`src/rtl/output_flit_tx.sv`:
```
// Router output-port transmitter: round-robin arbitration over input datapaths,
// per-VC wormhole locking and a single registered valid/ready output stage.
package ravenoc_pkg;
   localparam int FlitWidth  = 34;
   localparam int NumVirtChn = 4;
   localparam int VcWidth    = 2;

   typedef struct packed {
      logic [FlitWidth-1:0] fdata;
      logic [VcWidth-1:0]   vc_id;
      logic                 valid;
   } s_flit_req_t;

   typedef struct packed {
      logic ready;
   } s_flit_resp_t;
endpackage

module output_flit_tx
   import ravenoc_pkg::*;
#(
   parameter int NumInputs   = 4,
   parameter int FlitTpWidth = 2
) (
   input  logic                            clk,
   input  logic                            arst,
   input  s_flit_req_t  [NumInputs-1:0]    fin_req_i,
   output s_flit_resp_t [NumInputs-1:0]    fin_resp_o,
   output s_flit_req_t                     fout_req_o,
   input  s_flit_resp_t                    fout_resp_i,
   output logic [NumVirtChn-1:0]           vc_lock_o,
   output logic                            busy_o,
   output logic                            err_o
);
   localparam int IdxW = (NumInputs > 1) ? $clog2(NumInputs) : 1;
   localparam logic [FlitTpWidth-1:0] TpHead   = FlitTpWidth'(0);
   localparam logic [FlitTpWidth-1:0] TpTail   = FlitTpWidth'(2);
   localparam logic [FlitTpWidth-1:0] TpSingle = FlitTpWidth'(3);

   logic [NumVirtChn-1:0]           lock_vld_q, lock_vld_d;
   logic [NumVirtChn-1:0][IdxW-1:0] lock_owner_q, lock_owner_d;
   logic [IdxW-1:0]                 rr_q, rr_d;
   s_flit_req_t                     out_q, out_d;
   logic                            err_q, err_d;

   logic [NumInputs-1:0] elig, proto_err;
   logic [IdxW-1:0]      grant;
   logic                 found, load;
   logic [IdxW:0]        idx_w;

   // Eligibility looks only at registered lock state, so a freed VC is reusable next cycle.
   for (genvar g = 0; g < NumInputs; g++) begin : g_elig
      logic [FlitTpWidth-1:0] tp;
      logic [VcWidth-1:0]     vc;
      logic                   owned, is_hd;
      assign tp           = fin_req_i[g].fdata[FlitWidth-1 -: FlitTpWidth];
      assign vc           = fin_req_i[g].vc_id;
      assign owned        = lock_vld_q[vc] && (lock_owner_q[vc] == IdxW'(g));
      assign is_hd        = (tp == TpHead) || (tp == TpSingle);
      assign elig[g]      = fin_req_i[g].valid && (is_hd ? !lock_vld_q[vc] : owned);
      assign proto_err[g] = fin_req_i[g].valid && !is_hd && !owned;
   end

   always_comb begin
      grant = '0;
      found = 1'b0;
      idx_w = '0;
      for (int k = 0; k < NumInputs; k++) begin
         idx_w = {1'b0, rr_q} + (IdxW+1)'(k);
         if (idx_w >= (IdxW+1)'(NumInputs)) idx_w = idx_w - (IdxW+1)'(NumInputs);
         if (!found && elig[idx_w[IdxW-1:0]]) begin
            found = 1'b1;
            grant = idx_w[IdxW-1:0];
         end
      end
   end

   assign load = (!out_q.valid || fout_resp_i.ready) && found;

   always_comb begin
      for (int i = 0; i < NumInputs; i++)
         fin_resp_o[i].ready = load && !arst && (grant == IdxW'(i));
   end

   always_comb begin
      logic [FlitTpWidth-1:0] g_tp;
      logic [VcWidth-1:0]     g_vc;
      g_tp         = fin_req_i[grant].fdata[FlitWidth-1 -: FlitTpWidth];
      g_vc         = fin_req_i[grant].vc_id;
      out_d        = out_q;
      lock_vld_d   = lock_vld_q;
      lock_owner_d = lock_owner_q;
      rr_d         = rr_q;
      err_d        = err_q | (|proto_err);
      if (load) begin
         out_d.fdata = fin_req_i[grant].fdata;
         out_d.vc_id = g_vc;
         out_d.valid = 1'b1;
         rr_d        = (grant == IdxW'(NumInputs-1)) ? '0 : grant + 1'b1;
         if (g_tp == TpHead) begin
            lock_vld_d[g_vc]   = 1'b1;
            lock_owner_d[g_vc] = grant;
         end else if (g_tp == TpTail) begin
            lock_vld_d[g_vc]   = 1'b0;
         end
      end else if (fout_resp_i.ready) begin
         out_d.valid = 1'b0;
      end
   end

   always_ff @(posedge clk) begin
      if (arst) begin
         out_q        <= '0;
         lock_vld_q   <= '0;
         lock_owner_q <= '0;
         rr_q         <= '0;
         err_q        <= 1'b0;
      end else begin
         out_q        <= out_d;
         lock_vld_q   <= lock_vld_d;
         lock_owner_q <= lock_owner_d;
         rr_q         <= rr_d;
         err_q        <= err_d;
      end
   end

   assign fout_req_o = out_q;
   assign vc_lock_o  = lock_vld_q;
   assign busy_o     = out_q.valid | (|lock_vld_q);
   assign err_o      = err_q;
endmodule
```
`config.mk`:
```
export PLATFORM = asap7
export DESIGN_NAME = output_flit_tx
export DESIGN_NICKNAME = d
export VERILOG_FILES = /design/src/rtl/output_flit_tx.sv
export SDC_FILE = /design/constraint.sdc
export NUM_CORES = 1
export LEC_CHECK = 0
export BUFFER_PORTS_ARGS = -buffer_cell BUFx3_ASAP7_75t_R
export CAP_MARGIN = 25
export CELL_PAD_IN_SITES_DETAIL_PLACEMENT = 0
export CELL_PAD_IN_SITES_GLOBAL_PLACEMENT = 2
export CORE_UTILIZATION = 32
export CORNER = TC
export CTS_CLUSTER_DIAMETER = 20
export CTS_CLUSTER_SIZE = 25
export DETAILED_ROUTE_END_ITERATION = 6
export PLACE_DENSITY_LB_ADDON = 0.1
export SYNTH_ARGS = -nofsm -noshare
export SYNTH_HDL_FRONTEND = slang
export SYNTH_SLANG_ARGS = --single-unit
```
`constraint.sdc`:
```
# times in ps, capacitances in fF
create_clock -name clk -period 1118 [get_ports clk]
set_input_delay 167.7 -clock clk [delete_from_list [all_inputs] [get_ports clk]]
set_output_delay 167.7 -clock clk [all_outputs]
set_load 5 [all_outputs]
```
==> flow_summary_export.csv, run 1 <==
group,metric,value,unit
status,status,"complete, no violations",
critical_path,cp-end-kind,"primary output",
flow_run,max-cap-violations,0,
cells_and_area,area_growth,30.8,%
global_routing,grt_max_degree,76,
routing,num_vias,5595,
floorplan,io_pins,198,
floorplan,num_rows,50,
synthesis,synth.cell_area,61.2,um^2
power,power_density,3250,nW/um^2
placement,numPortBuffers,197,
clock_network,cts_tree,"built",
sta,final.setup_skew,3.70,ps
synthesis,synth_nets,655,
global_routing,grt_first_pass_wirelength,2.84,mm
sta,clock.fmax,1.29,GHz
critical_path,critical_path_required,950,ps
routing,wl_m2,770,um
global_routing,gr-total-overflow,0,
cells_and_area,mostFrequentLayoutCell,"BUFx3",
critical_path,crit_end,"fin_resp_o[1]",
power,vdd_ir_drop_max,0.890,mV
floorplan,die_h,15.8,um
sta,fin_hold_ws,58.4,ps
placement,gp_congestion,0.560,
sta,drv_slew,0,
synthesis,synth_warnings,1,
sta,slew_headroom,19.0,%
routing,post_drt_wl_per_cell,2.40,um
routing,drt-total-wl,1.87,mm
clock_network,root_buffer,"BUFx4",
clock_network,cts_sinks,52,
global_routing,grt_use_total,9.01,%
routing,drc,0,
cells_and_area,diodes,0,
cells_and_area,nNetsFinal,829,
critical_path,worstSetupPathType,"input pin to primary output",
clock_network,clk_pin_slew_worst_paths,29,ps
routing,wl_m4,197,um
clock_network,cts.repair.resized,0,
floorplan,start_util,32.9,%
routing,routed-wl-m3,786,um
synthesis,synth-seq-cells,52,
synthesis,syn_avg_cell_area,0.121,um^2
critical_path,crit_fanout,34,
synthesis,synthesis.instances,504,
clock_network,post-cts-setup-buffers,0,
cells_and_area,drive_above_1_share,57.0,%
synthesis,synthArstFlopShare,0,%
critical_path,crit_start,"fin_req_i[38]",
clock_network,clockBufferDepth,2,
clock_network,cts.htree.levels,2,
synthesis,synth_cell_type_count,38,
min_path,hold_class,"flop to flop",
routing,via_per_inst,7.18,
synthesis,synth_flop_cell,"DFFHQNx1",
global_routing,grt_pass1_vias,5442,
sta,setup_tns,0,ps
cells_and_area,nFillCells,1003,
clock_network,cts_hold_buf,0,
cells_and_area,design_area,80.0,um^2
critical_path,r2r_cells,11,
placement,place_area,78.6,um^2
routing,antenna_left,0,
clock_network,insertion_delay,61,ps
sta,finalCritPeriodShare,69.4,%
clock_network,cts_made_buffers,5,
routing,dr.pass1.iters,4,
critical_path,cp-start-kind,"input pin",
power,leakagePower,0.0714,uW
sta,max_slew.worst_pin.slew,259,ps
sta,min_period,776,ps
routing,top_layer_used,"M5",
synthesis,synth-seq-area-share,24.8,%
floorplan,die_x,15.8,um
critical_path,worstReg2RegStart,"vc_lock_o[2]",
floorplan,die_area,250,um^2
cells_and_area,final_cell_mix,"BUFx3 (202), INVx1 (67), DFFHQNx1 (52), AND2x2 (50), OA211x2 (48)",
routing,drtIter0Drc,106,
floorplan,fp.coreArea,186,um^2
critical_path,ff2ff_setup_slack,573,ps
sta,hold_viol_final,0,
sta,rsz0062_at_grt,"false",
critical_path,r2r-end,"lock_owner_q[3]",
sta,setup_violations,0,
placement,place_hpwl,1.42,mm
critical_path,crit_arrival,608,ps
## metrics by stage
stage                     utilization [%]  cells  setup WS (ps)  power (uW)
after floorplan                         -    504            463         191
after global placement               42.3    770            350         227
after detailed placement             42.3    770            337         227
after CTS                            42.8    778            337         262
after global routing                 43.0    779            321         271
final                                43.0    779            342         260
## synth_stat cells, types with 8 or more instances
master / instances / share of area (%)
NAND2x1: 43 / 6.2
BUFx2: 30 / 3.6
OR2x2: 9 / 1.3
DFFHQNx1: 52 / 25
OA21x2: 8 / 1.3
INVx1: 67 / 4.8
AO21x1: 44 / 6.3
AND2x2: 50 / 7.2
AND4x1: 17 / 2.8
OR4x1: 12 / 2.0
AO222x2: 31 / 8.9
AND3x1: 8 / 1.1
OA211x2: 48 / 9.2
NOR2x1: 11 / 1.6
AOI21x1: 8 / 1.5
AO211x2: 12 / 4.6
## report_power, final
part | leakage, uW | switching [uW] | internal [uW]
clock network | 0.00134 | 19.0 | 16.2
registers | 0.0117 | 7.56 | 70.8
logic | 0.0584 | 75.5 | 71.3
total | 0.0714 | 102 | 158
## state kept, by name, summed over array words and instances (netlist names)
signal and count:
err_o 1, fout_req_o 37, lock_owner_q 8, rr_q 2, vc_lock_o 4
## routing by layer
metal | vias up | track usage [%]
M1 | 2198 | -
M2 | 2954 | 21.6
M3 | 341 | 16.0
M4 | 102 | 2.91
M5 | 0 | 3.75
M6 | 0 | 0
M7 | - | 0
## worst max-delay path, stage by stage
cell     delay, ps
BUFx3           19
INVx1           19
OA211x2         50
OR3x1           30
OA31x2          29
OAI21x1         45
AND3x1         142
AND2x2          53
AND2x2          23
BUFx3           22
## how the worst min path moves through the flow
stage / start / to / slack [ps] / depth (start not counted)
after floorplan: fout_req_o[5] / fout_req_o[5] / 57 / 1
after global routing: fout_req_o[5] / fout_req_o[5] / 62 / 1
final: fout_req_o[5] / fout_req_o[5] / 58 / 1
after detailed placement: fout_req_o[5] / fout_req_o[5] / 58 / 1
after global placement: fout_req_o[5] / fout_req_o[5] / 59 / 1
after CTS: fout_req_o[5] / fout_req_o[5] / 59 / 1
## cell type report
cell class                      count  area [um^2]  share of cell area [%]
Clock inverter                      1        0.102                   0.128
Timing Repair Buffer              203         18.1                    22.6
Multi-Input combinational cell    347         39.8                    49.7
Tap cell                          100         2.92                    3.64
Clock buffer                        7        0.919                    1.15
Sequential cell                    52         15.2                    19.0
Inverter                           69         3.05                    3.81
## kinds of logic (layout without fill, tap and decap cells)
logic type	count (synthesis)	after routing	share of synthesized area, %
buffers and inverters	105	280	10.2
AO/OA/AOI/OAI	175	175	38.1
XOR/XNOR	5	5	1.31
flip-flops	52	52	24.8
AND/OR/NAND/NOR	167	167	25.6
Note: power is estimated with default switching activity, not from simulation.
==> run 2, diff against run 1 <==
- ABC_AREA: default -> 1
- CORE_UTILIZATION: 32 -> 31
- clock period: 1118 -> 780 ps (I/O delays scaled with it)
==> run 2 against run 1 <==
Effect of this change:
- clock skew down 0.32 ps
- register-to-register slack worse by 370 ps
- synthesized area up 15%
- utilization is 3.4 points lower
- cell count increased by 15%
- routed wire length up 7.8%
- setup slack worse by 230 ps
- first-iteration DRC count down 37%
- sequential cell count is the same
- non-clock buffer count increased by 1
- sequential share of layout area down 1.8 points
- global-route usage fell by 0.55 points
- largest cell class unchanged
==> flow_summary_export.csv, run 2 <==
group,metric,value,unit
cells_and_area,nNetsFinal,932,
floorplan,num_rows,55,
floorplan,die_area,291,um^2
sta,finalCritPeriodShare,85.9,%
critical_path,ff2ff_setup_slack,206,ps
critical_path,critical_path_required,663,ps
sta,final.setup_skew,3.38,ps
placement,numPortBuffers,197,
clock_network,insertion_delay,60,ps
routing,drc,0,
clock_network,clk_pin_slew_worst_paths,30,ps
synthesis,synth_nets,762,
synthesis,synth_area_leaders,"DFFHQNx1 (22%), AOI21x1 (11%), AO22x1 (9.9%)",
clock_network,cts_tree,"built",
critical_path,crit_fanout,33,
synthesis,synth_comb_area_leader,"compound AO/OA/AOI/OAI gates",
synthesis,synth_cell_type_count,33,
synthesis,synthArstFlopShare,0,%
flow_run,max-cap-violations,0,
global_routing,grt_max_degree,40,
synthesis,syn_avg_cell_area,0.115,um^2
synthesis,synth-seq-area-share,21.6,%
synthesis,synth_common_cells,"INVx1 (79), NOR2x1 (69), AOI21x1 (68)",
clock_network,cts_hold_buf,0,
clock_network,post-cts-setup-buffers,0,
critical_path,cp_common_cell,"OAI21x1",
sta,min_period,670,ps
placement,gp_congestion,0.573,
routing,antenna_left,0,
critical_path,r2r-end,"lock_owner_q[5]",
critical_path,cp-start-kind,"flop",
clock_network,cts.repair.resized,0,
floorplan,die_x,17.1,um
cells_and_area,area_growth,25.6,%
cells_and_area,mostFrequentLayoutCell,"BUFx3",
cells_and_area,final_cell_mix,"BUFx3 (204), INVx1 (78), NOR2x1 (69), AOI21x1 (68), OAI21x1 (56)",
critical_path,worstSetupPathType,"flop to primary output",
routing,dr.pass1.iters,3,
synthesis,synth_xor_area_share,1.14,%
critical_path,cpPeakStageDelay,83,ps
critical_path,crit_arrival,553,ps
cells_and_area,diodes,0,
cells_and_area,drive_above_1_share,37.3,%
synthesis,synth_fa_ha_area_share,0,%
synthesis,synthesis.instances,611,
sta,max_slew.worst_pin.slew,189,ps
min_path,hold_class,"flop to flop",
clock_network,clockBufferDepth,2,
synthesis,synth-simple-area-share,23.5,%
routing,drtIter0Drc,67,
sta,setup_tns,0,ps
synthesis,synth-seq-cells,52,
routing,via_per_inst,6.59,
critical_path,cp-end-kind,"primary output",
synthesis,synth.cell_area,70.3,um^2
clock_network,cts.htree.levels,2,
floorplan,die_h,17.1,um
critical_path,cp_cell_sequence,"OAI21x1 -> OAI22x1 -> OAI21x1 -> INVx2 -> AOI21x1 -> OAI21x1 -> NAND2x2 -> NAND3x1 -> INVx1 -> NAND2x1 -> NAND2x2 -> NOR2x2 -> AND3x1 -> BUFx3",
floorplan,fp.coreArea,223,um^2
synthesis,yosysMostFrequentCell,"INVx1",
sta,setup_violations,0,
placement,place_hpwl,1.65,mm
floorplan,start_util,31.6,%
global_routing,grt_first_pass_wirelength,3.08,mm
global_routing,grt_use_total,8.45,%
synthesis,synth_top_area_share,21.6,%
synthesis,synth_top_area_cell,"DFFHQNx1",
clock_network,cts_made_buffers,5,
global_routing,gr-total-overflow,0,
critical_path,worstReg2RegStart,"vc_lock_o[0]",
routing,post_drt_wl_per_cell,2.26,um
floorplan,io_pins,198,
clock_network,root_buffer,"BUFx4",
synthesis,synth_flop_cell,"DFFHQNx1",
sta,rsz0062_at_grt,"false",
sta,slew_headroom,40.9,%
synthesis,synth_compound_area_share,42.1,%
critical_path,crit_end,"fin_resp_o[0]",
global_routing,grt_pass1_vias,5939,
status,status,"complete, no violations",
sta,drv_slew,0,
routing,drt-total-wl,2.02,mm
critical_path,r2r_cells,18,
critical_path,critPathSlowestCell,"DFFHQNx1",
sta,fin_hold_ws,66.0,ps
min_path,hold_depth,2,
cells_and_area,largest_reg_flops,37,
routing,num_vias,5881,
critical_path,crit_start,"vc_lock_o[0]",
sta,clock.fmax,1.49,GHz
cells_and_area,final_core_util,39.6,%
clock_network,cts_sinks,52,
synthesis,synth_warnings,1,
sta,hold_viol_final,0,
-- run 2: cell types whose count changed in the layout (fill, tap and decap cells not counted), sizes merged, moves of 12 or more --
cell / delta
AND2: -47
AND4: -17
AO211: -12
AO22: +53
AO222: -31
AOI21: +60
INV: +25
NOR2: +68
OA21: +24
OA211: -46
OAI21: +50
OR4: -12
-- run 2: final cells by class --
type / count / area [um^2]
inverter: 93 / 4.39
timing repair buffer: 204 / 17.8
tap: 110 / 3.21
sequential: 52 / 15.2
fill: 1191 / 135
multi-input combinational: 425 / 46.9
clock buffer: 6 / 0.627
clock inverter: 2 / 0.175
-- run 2: logic make-up (layout without fill, tap and decap cells) --
kind of cell	count (synthesis)	after routing
AO/OA/AOI/OAI	261	261
XOR/XNOR	5	5
buffers and inverters	134	305
flip-flops	52	52
AND/OR/NAND/NOR	159	159
-- run 2: how the worst min path moves through the flow --
stage | end | slack (ps) | start
final | fout_req_o[29] | 66 | fout_req_o[29]
after global placement | fout_req_o[12] | 66 | fout_req_o[12]
after CTS | fout_req_o[7] | 67 | fout_req_o[7]
after global routing | fout_req_o[12] | 69 | fout_req_o[12]
after floorplan | fout_req_o[30] | 64 | fout_req_o[30]
after detailed placement | fout_req_o[12] | 66 | fout_req_o[12]
-- run 2: layer usage --
layer | GRT usage [%] | vias to the layer above | wire length, um
M1 | - | 2394 | -
M3 | 15.4 | 316 | 879
M4 | 4.73 | 89 | 238
M2 | 19.0 | 3082 | 799
M6 | 0 | 0 | 0
M7 | 0 | - | 0
M5 | 2.53 | 0 | 98
-- run 2: critical path: cells and delay by family (launching register included) --
kind                   cells  cell delay, ps
DFF                        1              83
and+or+nand+nor            6             210
AOI/OAI and AO/OA          5             132
buffers and inverters      3              54
-- run 2: through the flow --
stage	std cells	cell area, um^2	setup WS (ps)
floorplan	611	70.3	149
global placement	884	87.6	115
detailed placement	884	87.6	112
CTS	892	88.4	105
global route	892	88.4	77.0
finish	892	88.4	110
Power of run 2 is not shown: default switching activity piles up to over one toggle a cycle in this logic, so the estimate is an artifact.
